`src/rtl/zion_bc_skid_pkg.sv`:
```
// Shared types and encodings for the two-entry skid buffer and its register stages.
package zion_bc_skid_pkg;

  localparam logic [1:0] EncEmpty = 2'd0;
  localparam logic [1:0] EncOne   = 2'd1;
  localparam logic [1:0] EncFull  = 2'd2;

  typedef enum logic [1:0] {
    EMPTY = EncEmpty,
    ONE   = EncOne,
    FULL  = EncFull
  } skid_state_t;

  // Reset configuration codes understood by ZionBasicCircuitLib_ClrEnRcDff.
  localparam int unsigned RstCfgAsyncLow  = 0;
  localparam int unsigned RstCfgAsyncHigh = 1;
  localparam int unsigned RstCfgSyncLow   = 2;
  localparam int unsigned RstCfgSyncHigh  = 3;

endpackage

```
`src/rtl/ZionBasicCircuitLib_ClrEnRcDff.sv`:
```
// Data register with selectable reset style, synchronous clear and load enable.
// Priority: reset > clear > enable; reset and clear both load INI_DATA.
module ZionBasicCircuitLib_ClrEnRcDff
  import zion_bc_skid_pkg::*;
#(
  parameter int unsigned       WIDTH    = 32,
  parameter int unsigned       RST_CFG  = RstCfgSyncHigh,
  parameter logic [WIDTH-1:0]  INI_DATA = WIDTH'(1)
) (
  input  logic             clk,
  input  logic             rst,
  input  logic             iClr,
  input  logic             iEn,
  input  logic [WIDTH-1:0] iDat,
  output logic [WIDTH-1:0] oDat
);

  logic [WIDTH-1:0] datD;
  logic [WIDTH-1:0] datQ;

  always_comb begin
    datD = datQ;
    if (iClr) begin
      datD = INI_DATA;
    end else if (iEn) begin
      datD = iDat;
    end
  end

  generate
    if (RST_CFG == RstCfgAsyncLow) begin : gAsyncLow
      always_ff @(posedge clk or negedge rst) begin
        if (!rst) datQ <= INI_DATA;
        else      datQ <= datD;
      end
    end else if (RST_CFG == RstCfgAsyncHigh) begin : gAsyncHigh
      always_ff @(posedge clk or posedge rst) begin
        if (rst) datQ <= INI_DATA;
        else     datQ <= datD;
      end
    end else if (RST_CFG == RstCfgSyncLow) begin : gSyncLow
      always_ff @(posedge clk) begin
        if (!rst) datQ <= INI_DATA;
        else      datQ <= datD;
      end
    end else begin : gSyncHigh
      always_ff @(posedge clk) begin
        if (rst) datQ <= INI_DATA;
        else     datQ <= datD;
      end
    end
  endgenerate

  assign oDat = datQ;

endmodule

```
`src/rtl/zion_bc_skid_buffer.sv`:
```
// Two-entry valid/ready register slice; all outputs registered, no iRdy->oRdy path.
// Main register drives oDat, skid register absorbs one beat under back-pressure.
module zion_bc_skid_buffer
  import zion_bc_skid_pkg::*;
#(
  parameter int unsigned          WIDTH_IN  = 32,
  parameter int unsigned          WIDTH_OUT = 32,
  parameter logic [WIDTH_OUT-1:0] INI_DATA  = WIDTH_OUT'(1)
) (
  input  logic                 clk,
  input  logic                 rst,
  input  logic                 iClr,
  input  logic                 iVld,
  input  logic [WIDTH_IN-1:0]  iDat,
  output logic                 oRdy,
  output logic                 oVld,
  output logic [WIDTH_OUT-1:0] oDat,
  input  logic                 iRdy
);

  skid_state_t          stateQ, stateD;
  logic                 vldQ, vldD;
  logic                 rdyQ, rdyD;
  logic                 accept, pop;
  logic                 loadMain, loadSkid, selSkid;
  logic [WIDTH_OUT-1:0] datIn;
  logic [WIDTH_OUT-1:0] mainD;
  logic [WIDTH_OUT-1:0] skidDat;

  // Zero-extend or keep the LSBs of the upstream word.
  generate
    if (WIDTH_OUT > WIDTH_IN) begin : gExtend
      assign datIn = {{(WIDTH_OUT - WIDTH_IN){1'b0}}, iDat};
    end else if (WIDTH_OUT < WIDTH_IN) begin : gTruncate
      logic unusedHi;
      assign unusedHi = ^iDat[WIDTH_IN-1:WIDTH_OUT];
      assign datIn    = iDat[WIDTH_OUT-1:0];
    end else begin : gPass
      assign datIn = iDat;
    end
  endgenerate

  assign accept = iVld & rdyQ;
  assign pop    = vldQ & iRdy;

  always_comb begin
    stateD   = stateQ;
    loadMain = 1'b0;
    loadSkid = 1'b0;
    selSkid  = 1'b0;
    unique case (stateQ)
      EMPTY: begin
        if (accept) begin
          stateD   = ONE;
          loadMain = 1'b1;
        end
      end
      ONE: begin
        if (accept && pop) begin
          loadMain = 1'b1;
        end else if (accept) begin
          stateD   = FULL;
          loadSkid = 1'b1;
        end else if (pop) begin
          stateD = EMPTY;
        end
      end
      FULL: begin
        if (pop) begin
          stateD   = ONE;
          loadMain = 1'b1;
          selSkid  = 1'b1;
        end
      end
      default: stateD = EMPTY;
    endcase
    // Clear discards any accepted beat; the data registers handle their own clear.
    if (iClr) begin
      stateD = EMPTY;
    end
    vldD = (stateD != EMPTY);
    rdyD = (stateD != FULL);
  end

  always_ff @(posedge clk) begin
    if (rst) begin
      stateQ <= EMPTY;
      vldQ   <= 1'b0;
      rdyQ   <= 1'b0;
    end else begin
      stateQ <= stateD;
      vldQ   <= vldD;
      rdyQ   <= rdyD;
    end
  end

  assign mainD = selSkid ? skidDat : datIn;

  ZionBasicCircuitLib_ClrEnRcDff #(
    .WIDTH    (WIDTH_OUT),
    .RST_CFG  (RstCfgSyncHigh),
    .INI_DATA (INI_DATA)
  ) uMainDff (
    .clk  (clk),
    .rst  (rst),
    .iClr (iClr),
    .iEn  (loadMain),
    .iDat (mainD),
    .oDat (oDat)
  );

  ZionBasicCircuitLib_ClrEnRcDff #(
    .WIDTH    (WIDTH_OUT),
    .RST_CFG  (RstCfgSyncHigh),
    .INI_DATA (INI_DATA)
  ) uSkidDff (
    .clk  (clk),
    .rst  (rst),
    .iClr (iClr),
    .iEn  (loadSkid),
    .iDat (datIn),
    .oDat (skidDat)
  );

  assign oVld = vldQ;
  assign oRdy = rdyQ;

endmodule

```
`config.mk`:
```
export PLATFORM = ihp-sg13g2
export DESIGN_NAME = zion_bc_skid_buffer
export DESIGN_NICKNAME = d
export VERILOG_FILES = /design/src/rtl/zion_bc_skid_pkg.sv /design/src/rtl/ZionBasicCircuitLib_ClrEnRcDff.sv /design/src/rtl/zion_bc_skid_buffer.sv
export SDC_FILE = /design/constraint.sdc
export NUM_CORES = 1
export LEC_CHECK = 0
export BUFFER_PORTS_ARGS = -buffer_cell sg13g2_buf_4
export CORE_ASPECT_RATIO = 1.5
export CORE_UTILIZATION = 35
export CTS_CLUSTER_DIAMETER = 80
export DETAILED_ROUTE_END_ITERATION = 6
export PLACE_DENSITY = 0.65
export SYNTH_ARGS = -nofsm -noshare
export SYNTH_HDL_FRONTEND = slang
export SYNTH_HIERARCHICAL = 1
export SYNTH_SLANG_ARGS = --single-unit
```
`constraint.sdc`:
```
create_clock -name clk -period 2.57 [get_ports clk]
set_clock_uncertainty 0.15 [all_clocks]
set_input_delay 0.257 -clock clk [delete_from_list [all_inputs] [get_ports clk]]
set_output_delay 0.257 -clock clk [all_outputs]
set_load 0.05 [all_outputs]
```
==> results of run 1 <==
registers in the layout, indices dropped and copies added (netlist names):
name           flops
uMainDff/oDat     32
oVld               1
oRdy               1
stateQ             2
uSkidDff/oDat     32
cells in the final DEF (no fill, tap or decap), types with 4 or more instances in the layout:
cell           synthesis  layout
buf_1                  0      30
a21oi_1                4       4
or2_1                  5       5
a21oi_2               60      60
nand2_1               63      63
dfrbpq_1              68      68
inv_1                  1      13
nand2b_1              62      62
tiehi                  3      68
dlygate4sd3_1          0      31
mux2_1                32      32
buf_16                 6      16
buf_4                  6      70
power by group through the flow:
| stage | clock [mW] | sequential [mW] | combinational [mW] |
|---|---|---|---|
| finish | 1.32 | 1.45 | 0.197 |
| global route | 1.40 | 1.45 | 0.214 |
| CTS | 1.35 | 1.45 | 0.197 |
| detailed placement | 0 | 1.47 | 0.166 |
| global placement | 0 | 1.47 | 0.165 |
| floorplan | 0 | 1.48 | 0.106 |
worst max-delay path by stage:
stage	startpoint	endpoint	slack [ps]
floorplan	oVld	uMainDff/oDat[0]	1230
detailed placement	iVld	uMainDff/oDat[16]	680
finish	stateQ[1]	uMainDff/oDat[18]	780
CTS	stateQ[1]	uMainDff/oDat[16]	740
global placement	iVld	uMainDff/oDat[11]	770
global route	stateQ[1]	uMainDff/oDat[18]	540
final cells by class:
cell class              instances  area share
clock inverters                12     0.00712
multi-input cells             245       0.303
repair buffers                132       0.191
inverters                       1    0.000593
tie cells                      68      0.0538
flip-flops and latches         68       0.363
clock buffers                  17      0.0817
cell families after synthesis:
logic type             synth area share
DFF                               0.496
other                           0.00324
buffers and inverters            0.0870
AOI/OAI and AO/OA                 0.144
and+or+nand+nor                   0.178
muxes                            0.0924
per-stage QoR:
step | cells | util
finish | 543 | 0.489
global route | 543 | 0.489
CTS | 543 | 0.489
detailed placement | 483 | 0.419
global placement | 483 | 0.419
floorplan | 407 | -
metal layers:
layer   vias to the layer above  part of all wire  track usage
Metal2                     1192              0.60        0.150
Metal3                       10              0.39       0.0791
Metal4                        0            0.0077            0
Metal5                        -                 0            0
Metal1                     1510                 -            -
tightest hold or removal path: stages:
cell     delay [ps]
buf_4            70
a21oi_1          50
a21oi_1          60
==> impl_metrics.csv, run 1 <==
group,metric,value,unit
die,fp.dieW,148,um
power,switching_share,0.162,
layout,n_antenna_cell,0,
die,start_util,0.358,
worst_hold_path,worstHoldStart,"iClr",
setup_path,crit_slowest_cell,"o21ai_1",
drt,routed-via-count,2712,
clock_tree,cts_tree,"done",
drt,viasPerCell,4.99,
layout,nNetsFinal,570,
setup_path,critPathMaxFanout,8,
setup_path,end_kind,"flop",
place,pre_cts_ws,676,ps
setup_path,crit_chain,"nand3b_1 -> o21ai_1 -> buf_1 -> buf_2 -> buf_1 -> nand2b_1 -> a21oi_2",
sta,hold_violations,0,
yosys,synth_top_area_frac,0.496,
clock_tree,cts_hold_buf,31,
global_routing,grt_pass1_vias,2985,
sta,finalSetupTns,0,ps
drt,drtAntennaViolNets,0,
setup_path,critPathTopFamily,"buffers and inverters",
power,max-vdd-ir-drop,16100,uV
yosys,synth.most_common_cell,"dfrbpq_1",
drt,drtPass1Iterations,5,
sta,rsz0062_at_grt,"false",
setup_path,critPathMaxStageDelay,400,ps
yosys,synth-main-ff-cell,"dfrbpq_1",
drt,route.metal3.wl,4.53,mm
sta,setup_slack,778,ps
sta,max_freq,558,MHz
yosys,yosys-top-cells-count,"dfrbpq_1, nand2_1, nand2b_1",
place,port_buffers,70,
clock_tree,cts.clk_slew.worst_paths,30,ps
flow_run,max_cap_violations,0,
die,core.rowCount,44,
setup_path,rrSetupSlack,780,ps
place,globalplace.congestion,0.483,
worst_hold_path,whs_endpoint,"oRdy",
global_routing,grt_usage,0.0554,
setup_path,reg2reg_depth,7,
layout,area_delta_synth_final,36.6,%
setup_path,cp.arrival,1800,ps
drt,wl_metal2,6.93,mm
yosys,ys_seq_area_frac,0.496,
clock_tree,clock_tree.buffer_depth,2,
yosys,yosysWarnings,5,
worst_hold_path,whs_path_depth,3,
yosys,yosys-top-cells-area,"dfrbpq_1, a21oi_2, mux2_1",
yosys,yosys.area.top_type,"dfrbpq_1",
drt,routedWlPerCell,21.3,um
setup_path,path_depth,7,
run_status,outcome,"finished with violations",
setup_path,cp_num_buf_inv,3,
setup_path,critPathKind,"reg2reg",
sta,drv_fanout,1,
clock_tree,clk-insertion-delay-late,290,ps
global_routing,grt-ovfl-total,0,
power,power.share.sequential,0.489,
clock_tree,cts_resized,0,
setup_path,cpMostUsedCell,"buf_1",
power,p_int,2.49,mW
die,core_area,18800,sq um
layout,multiInputGateArea,2780,sq um
sta,slew_headroom,0.832,
global_routing,antenna_found_initial,0,
yosys,yosys.cell_types.count,28,
layout,regArea,3330,sq um
sta,final.period_utilization,0.697,
clock_tree,cts_buffers,17,
run_status,violations,"fanout limit",
clock_tree,h-tree-depth,4,
clock_tree,post-cts-setup-buffers,0,
yosys,syn-instance-count,342,
yosys,avgSynthCellArea,19.6,sq um
die,dieArea,30300,sq um
sta,setup_viol,0,
yosys,netlist_area,6720,sq um
die,nWellTaps,0,
place,placed_cell_area,7850,sq um
drt,route.metal4.wl,89,um
layout,nFillCells,1059,
sta,slew_violations,0,
global_routing,grt_max_degree,17,
global_routing,grt_first_pass_wirelength,18.8,mm
setup_path,startpoint_type,"flop",
clock_tree,cts.sinks,68,
sta,worstMarginPinSlew,422,ps
sta,fin_crit,1790,ps
clock_tree,cts_root_buf,"buf_8",
power,power_density,324,nW/um^2
drt,drtIter0Drc,79,
die,die_h,205,um
power,p_sw,0.482,mW
drt,routed_wl,11.5,mm
sta,hold_slack,25.8,ps
worst_hold_path,hp-class,"in2reg",
power,power,2.98,mW
power,p_leak,671,nW
die,io_pins,71,
setup_path,cp.required,2580,ps
setup_path,rr_startpoint,"stateQ[1]",
yosys,ys_seq_elements,68,
setup_path,r2r_end,"uMainDff/oDat[18]",
layout,drive_gt1_frac,0.284,
power,power.share.clock,0.445,
place,place_hpwl,8.73,mm
power,combPwrFrac,0.066,
layout,fin_area,9180,sq um
drt,drc_errors,0,
Power figures use the tool's default switching activity.
==> run 2, diff against run 1 <==
- clock period: 2.57 -> 1.8 ns (I/O delays scaled with it)
==> impl_metrics.csv, run 2 (synthesis results as in run 1) <==
group,metric,value,unit
run_status,outcome,"finished with violations",
run_status,violations,"fanout limit",
place,globalplace.congestion,0.485,
die,start_util,0.358,
drt,routedWlPerCell,22.0,um
die,die_h,205,um
layout,drive_gt1_frac,0.301,
place,place_hpwl,9.21,mm
die,fp.dieW,148,um
global_routing,grt_max_degree,17,
global_routing,grt_pass1_vias,3057,
drt,viasPerCell,5.00,
clock_tree,clock_tree.buffer_depth,2,
die,nWellTaps,0,
sta,drv_fanout,1,
drt,drtPass1Iterations,4,
setup_path,critPathMaxFanout,7,
power,p_int,3.57,mW
layout,mostFrequentLayoutCells,"buf_4, dfrbpq_1, tiehi",
die,core.rowCount,44,
clock_tree,h-tree-depth,4,
setup_path,critPathTopFamily,"compound AO/OA/AOI/OAI gates",
clock_tree,cts_root_buf,"buf_8",
die,core_area,18800,sq um
clock_tree,cts.clk_slew.worst_paths,30,ps
setup_path,cp.arrival,1570,ps
setup_path,critPathMaxStageDelay,340,ps
clock_tree,clk-insertion-delay-late,290,ps
power,power.share.clock,0.445,
layout,n_antenna_cell,0,
setup_path,cp.required,1820,ps
global_routing,grt_first_pass_wirelength,19.6,mm
setup_path,crit_slowest_cell,"o21ai_1",
global_routing,grt_usage,0.0582,
power,combPwrFrac,0.069,
die,io_pins,71,
layout,finalCoreUtilization,0.499,
drt,drtAntennaViolNets,0,
drt,drc_errors,0,
layout,area_delta_synth_final,39.2,%
clock_tree,cts.sinks,68,
sta,slew_violations,0,
global_routing,grt-ovfl-total,0,
power,p_leak,658,nW
sta,final.period_utilization,0.865,
sta,setup_viol,0,
layout,nFillCells,1075,
power,p_sw,0.700,mW
layout,nNetsFinal,581,
clock_tree,post-cts-setup-buffers,0,
power,power.share.sequential,0.486,
power,switching_share,0.164,
setup_path,crit_chain,"nand3b_1 -> o21ai_1 -> buf_2 -> buf_1 -> nand2b_1 -> a21oi_2",
sta,rsz0062_at_grt,"false",
drt,routed-via-count,2769,
worst_hold_path,hp-class,"in2reg",
drt,drtIter0Drc,119,
sta,slew_headroom,0.864,
power,power_density,456,nW/um^2
sta,finalSetupTns,0,ps
setup_path,startpoint_type,"flop",
sta,worstMarginPinSlew,342,ps
die,dieArea,30300,sq um
drt,routed_wl,12.2,mm
flow_run,max_cap_violations,0,
sta,max_freq,642,MHz
setup_path,critPathKind,"reg2reg",
place,port_buffers,70,
clock_tree,cts_tree,"done",
sta,fin_crit,1560,ps
power,max-vdd-ir-drop,6660,uV
layout,final_common_cell,"buf_4",
clock_tree,cts_buffers,17,
setup_path,rrSetupSlack,240,ps
setup_path,end_kind,"flop",
setup_path,cp_num_buf_inv,2,
global_routing,antenna_found_initial,0,
sta,hold_violations,0,
==> run 2: cell types whose count changed in the layout (fill, tap and decap cells not counted), sizes merged <==
| cell | before | now |
|---|---|---|
| buf | 118 | 125 |
| dlygate4sd3 | 31 | 35 |
==> run 2: timing repair <==
item	4_1_cts	5_1_grt
hold endpoints to repair	35	1
hold buffers	34	1
resized for setup	0	0
==> run 2: final cells by class <==
cell class | count | area (sq um) | area share
Clock buffer | 17 | 749 | 0.0801
Clock inverter | 12 | 65.3 | 0.00698
Inverter | 1 | 5.44 | 0.000582
Multi-Input combinational cell | 245 | 2780 | 0.297
Sequential cell | 68 | 3330 | 0.356
Tie cell | 68 | 494 | 0.0528
Timing Repair Buffer | 143 | 1930 | 0.206
==> run 2: worst reg2reg max path: stages (launching register included) <==
cell	delay, ps
dfrbpq_1	220
nand3b_1	210
o21ai_1	340
buf_2	210
buf_1	140
nand2b_1	110
a21oi_2	60
==> run 2: per-stage QoR <==
step / total power, mW / worst slack [ps] / area, sq um / hold slack (ps) / instances
after detailed placement: 2.34 / 217 / 7970 / 149 / 490
after global placement: 2.33 / 292 / 7970 / 141 / 490
after floorplan: 2.27 / 463 / 7190 / 82.7 / 407
final: 4.27 / 243 / 9360 / 34.6 / 554
after global routing: 4.40 / 61.3 / 9360 / 39.6 / 554
after CTS: 4.30 / 189 / 9340 / 0.634 / 553
==> run 2: final timing paths <==
path	start	to	depth (start not counted)
worst max register to register	stateQ[1]	uMainDff/oDat[25]	6
worst min register to register	uSkidDff/oDat[22]	uSkidDff/oDat[22]	2
worst min-delay path	iVld	oVld	3
worst max-delay path	stateQ[1]	uMainDff/oDat[25]	6
==> run 2: layer usage <==
| metal | global-route usage | routed length, um |
|---|---|---|
| Metal2 | 0.159 | 7460 |
| Metal3 | 0.0826 | 4670 |
| Metal4 | 0 | 29 |
| Metal5 | 0 | 0 |
==> run 2: power groups by stage <==
stage / clock (mW) / sequential (mW) / combinational (mW)
finish: 1.90 / 2.08 / 0.293
global placement: 0 / 2.09 / 0.242
floorplan: 0 / 2.12 / 0.151
CTS: 1.93 / 2.08 / 0.291
detailed placement: 0 / 2.09 / 0.244
global route: 2.00 / 2.08 / 0.318
==> run 3, diff against run 2 <==
- CELL_PAD_IN_SITES_DETAIL_PLACEMENT: unset -> 0
- CELL_PAD_IN_SITES_GLOBAL_PLACEMENT: unset -> 1
- PLACE_DENSITY: 0.65 -> 0.74
==> impl_metrics.csv, run 3 (synthesis results as in run 1) <==
group,metric,value,unit
power,max-vdd-ir-drop,13300,uV
drt,wl_metal2,6.76,mm
global_routing,grt-ovfl-total,0,
setup_path,startpoint_type,"flop",
layout,fin_area,9320,sq um
setup_path,cpMostUsedCell,"buf_1",
drt,drc_errors,0,
sta,worstMarginPinSlew,343,ps
sta,slew_headroom,0.863,
die,io_pins,71,
drt,drtIter0Drc,114,
drt,viasPerCell,4.86,
sta,hold_violations,0,
clock_tree,cts_resized,0,
flow_run,max_cap_violations,0,
drt,routed_wl,11.6,mm
layout,final_common_cell,"buf_4",
sta,fin_crit,1580,ps
die,nWellTaps,0,
die,core_area,18800,sq um
sta,max_freq,631,MHz
global_routing,antenna_found_initial,0,
sta,setup_viol,0,
layout,finalCoreUtilization,0.497,
worst_hold_path,whs_path_depth,3,
place,globalplace.congestion,0.493,
die,dieArea,30300,sq um
setup_path,rr_startpoint,"stateQ[1]",
worst_hold_path,hp-class,"in2reg",
sta,drv_fanout,1,
global_routing,grt_usage,0.0558,
setup_path,cp.required,1820,ps
place,pre_cts_ws,208,ps
sta,slew_violations,0,
clock_tree,h-tree-depth,4,
clock_tree,cts.clk_slew.worst_paths,30,ps
clock_tree,cts.sinks,68,
setup_path,end_kind,"flop",
setup_path,r2r_end,"uMainDff/oDat[9]",
drt,route.metal4.wl,18,um
global_routing,grt_pass1_vias,3069,
drt,routedWlPerCell,21.0,um
global_routing,grt_first_pass_wirelength,19.2,mm
die,die_h,205,um
setup_path,reg2reg_depth,6,
setup_path,rrSetupSlack,220,ps
setup_path,critPathMaxFanout,8,
clock_tree,cts_root_buf,"buf_8",
layout,mostFrequentLayoutCells,"buf_4, dfrbpq_1, tiehi",
run_status,outcome,"finished with violations",
sta,rsz0062_at_grt,"false",
run_status,violations,"fanout limit",
clock_tree,clock_tree.buffer_depth,2,
layout,n_antenna_cell,0,
place,place_hpwl,9.03,mm
worst_hold_path,worstHoldStart,"iVld",
clock_tree,cts_tree,"done",
sta,final.period_utilization,0.880,
place,placed_cell_area,7940,sq um
place,port_buffers,70,
layout,nNetsFinal,579,
drt,drtAntennaViolNets,0,
drt,route.metal3.wl,4.79,mm
setup_path,critPathMaxStageDelay,340,ps
die,start_util,0.358,
sta,finalSetupTns,0,ps
clock_tree,post-cts-setup-buffers,0,
setup_path,cp.arrival,1600,ps
drt,drtPass1Iterations,6,
layout,drive_gt1_frac,0.290,
power,p_leak,660,nW
worst_hold_path,whs_endpoint,"oVld",
die,core.rowCount,44,
layout,area_delta_synth_final,38.8,%
setup_path,crit_chain,"nand3b_1 -> o21ai_1 -> buf_1 -> buf_1 -> nand2b_1 -> a21oi_2",
clock_tree,cts_buffers,17,
clock_tree,cts_hold_buf,34,
sta,setup_slack,216,ps
global_routing,grt_max_degree,17,
drt,routed-via-count,2684,
power,power_density,457,nW/um^2
setup_path,crit_slowest_cell,"o21ai_1",
die,fp.dieW,148,um
clock_tree,clk-insertion-delay-late,290,ps
setup_path,critPathKind,"reg2reg",
## run 3: cell count changes in the layout (fill, tap and decap cells not counted)
cell | previous run | this run
buf_2 | 10 | 4
buf_4 | 72 | 71
buf_1 | 24 | 29
## run 3: worst max-delay path: cells and delay by family, from the launching register on
| family | cells | cell delay (ps) |
|---|---|---|
| simple gates | 2 | 310 |
| flops | 1 | 210 |
| buf+inv | 2 | 390 |
| compound gates | 2 | 400 |
## run 3: through the flow
stage	std cells	hold slack, ps	power (mW)
5_1_grt	552	29.9	4.39
3_3_place_gp	488	144	2.33
4_1_cts	551	5.87	4.30
3_5_place_dp	488	148	2.34
2_1_floorplan	407	82.7	2.27
6_report	552	34.3	4.26
## run 3: final cells by class
cell class / count / area [sq um]
Multi-Input combinational cell: 245 / 2780
Sequential cell: 68 / 3330
Clock buffer: 17 / 749
Fill cell: 1076 / 9440
Tie cell: 68 / 494
Inverter: 1 / 5.44
Timing Repair Buffer: 141 / 1900
Clock inverter: 12 / 65.3
## run 3: routing by layer
layer	share of wire	track usage
Metal5	0	0
Metal3	0.41	0.0854
Metal2	0.58	0.144
Metal4	0.0016	0
## run 3: how the worst max path moves through the flow
stage,start,to,slack (ps)
after floorplan,oVld,uMainDff/oDat[0],460
after global placement,iVld,uMainDff/oDat[11],250
after detailed placement,iVld,uMainDff/oDat[9],210
after CTS,stateQ[1],uMainDff/oDat[9],200
after global routing,stateQ[1],uMainDff/oDat[11],10
final,stateQ[1],uMainDff/oDat[9],220
## run 3: power breakdown
part | internal, mW | switching [mW]
Combinational | 0.154 | 0.135
Clock | 1.35 | 0.552
Sequential | 2.07 | 0.00931
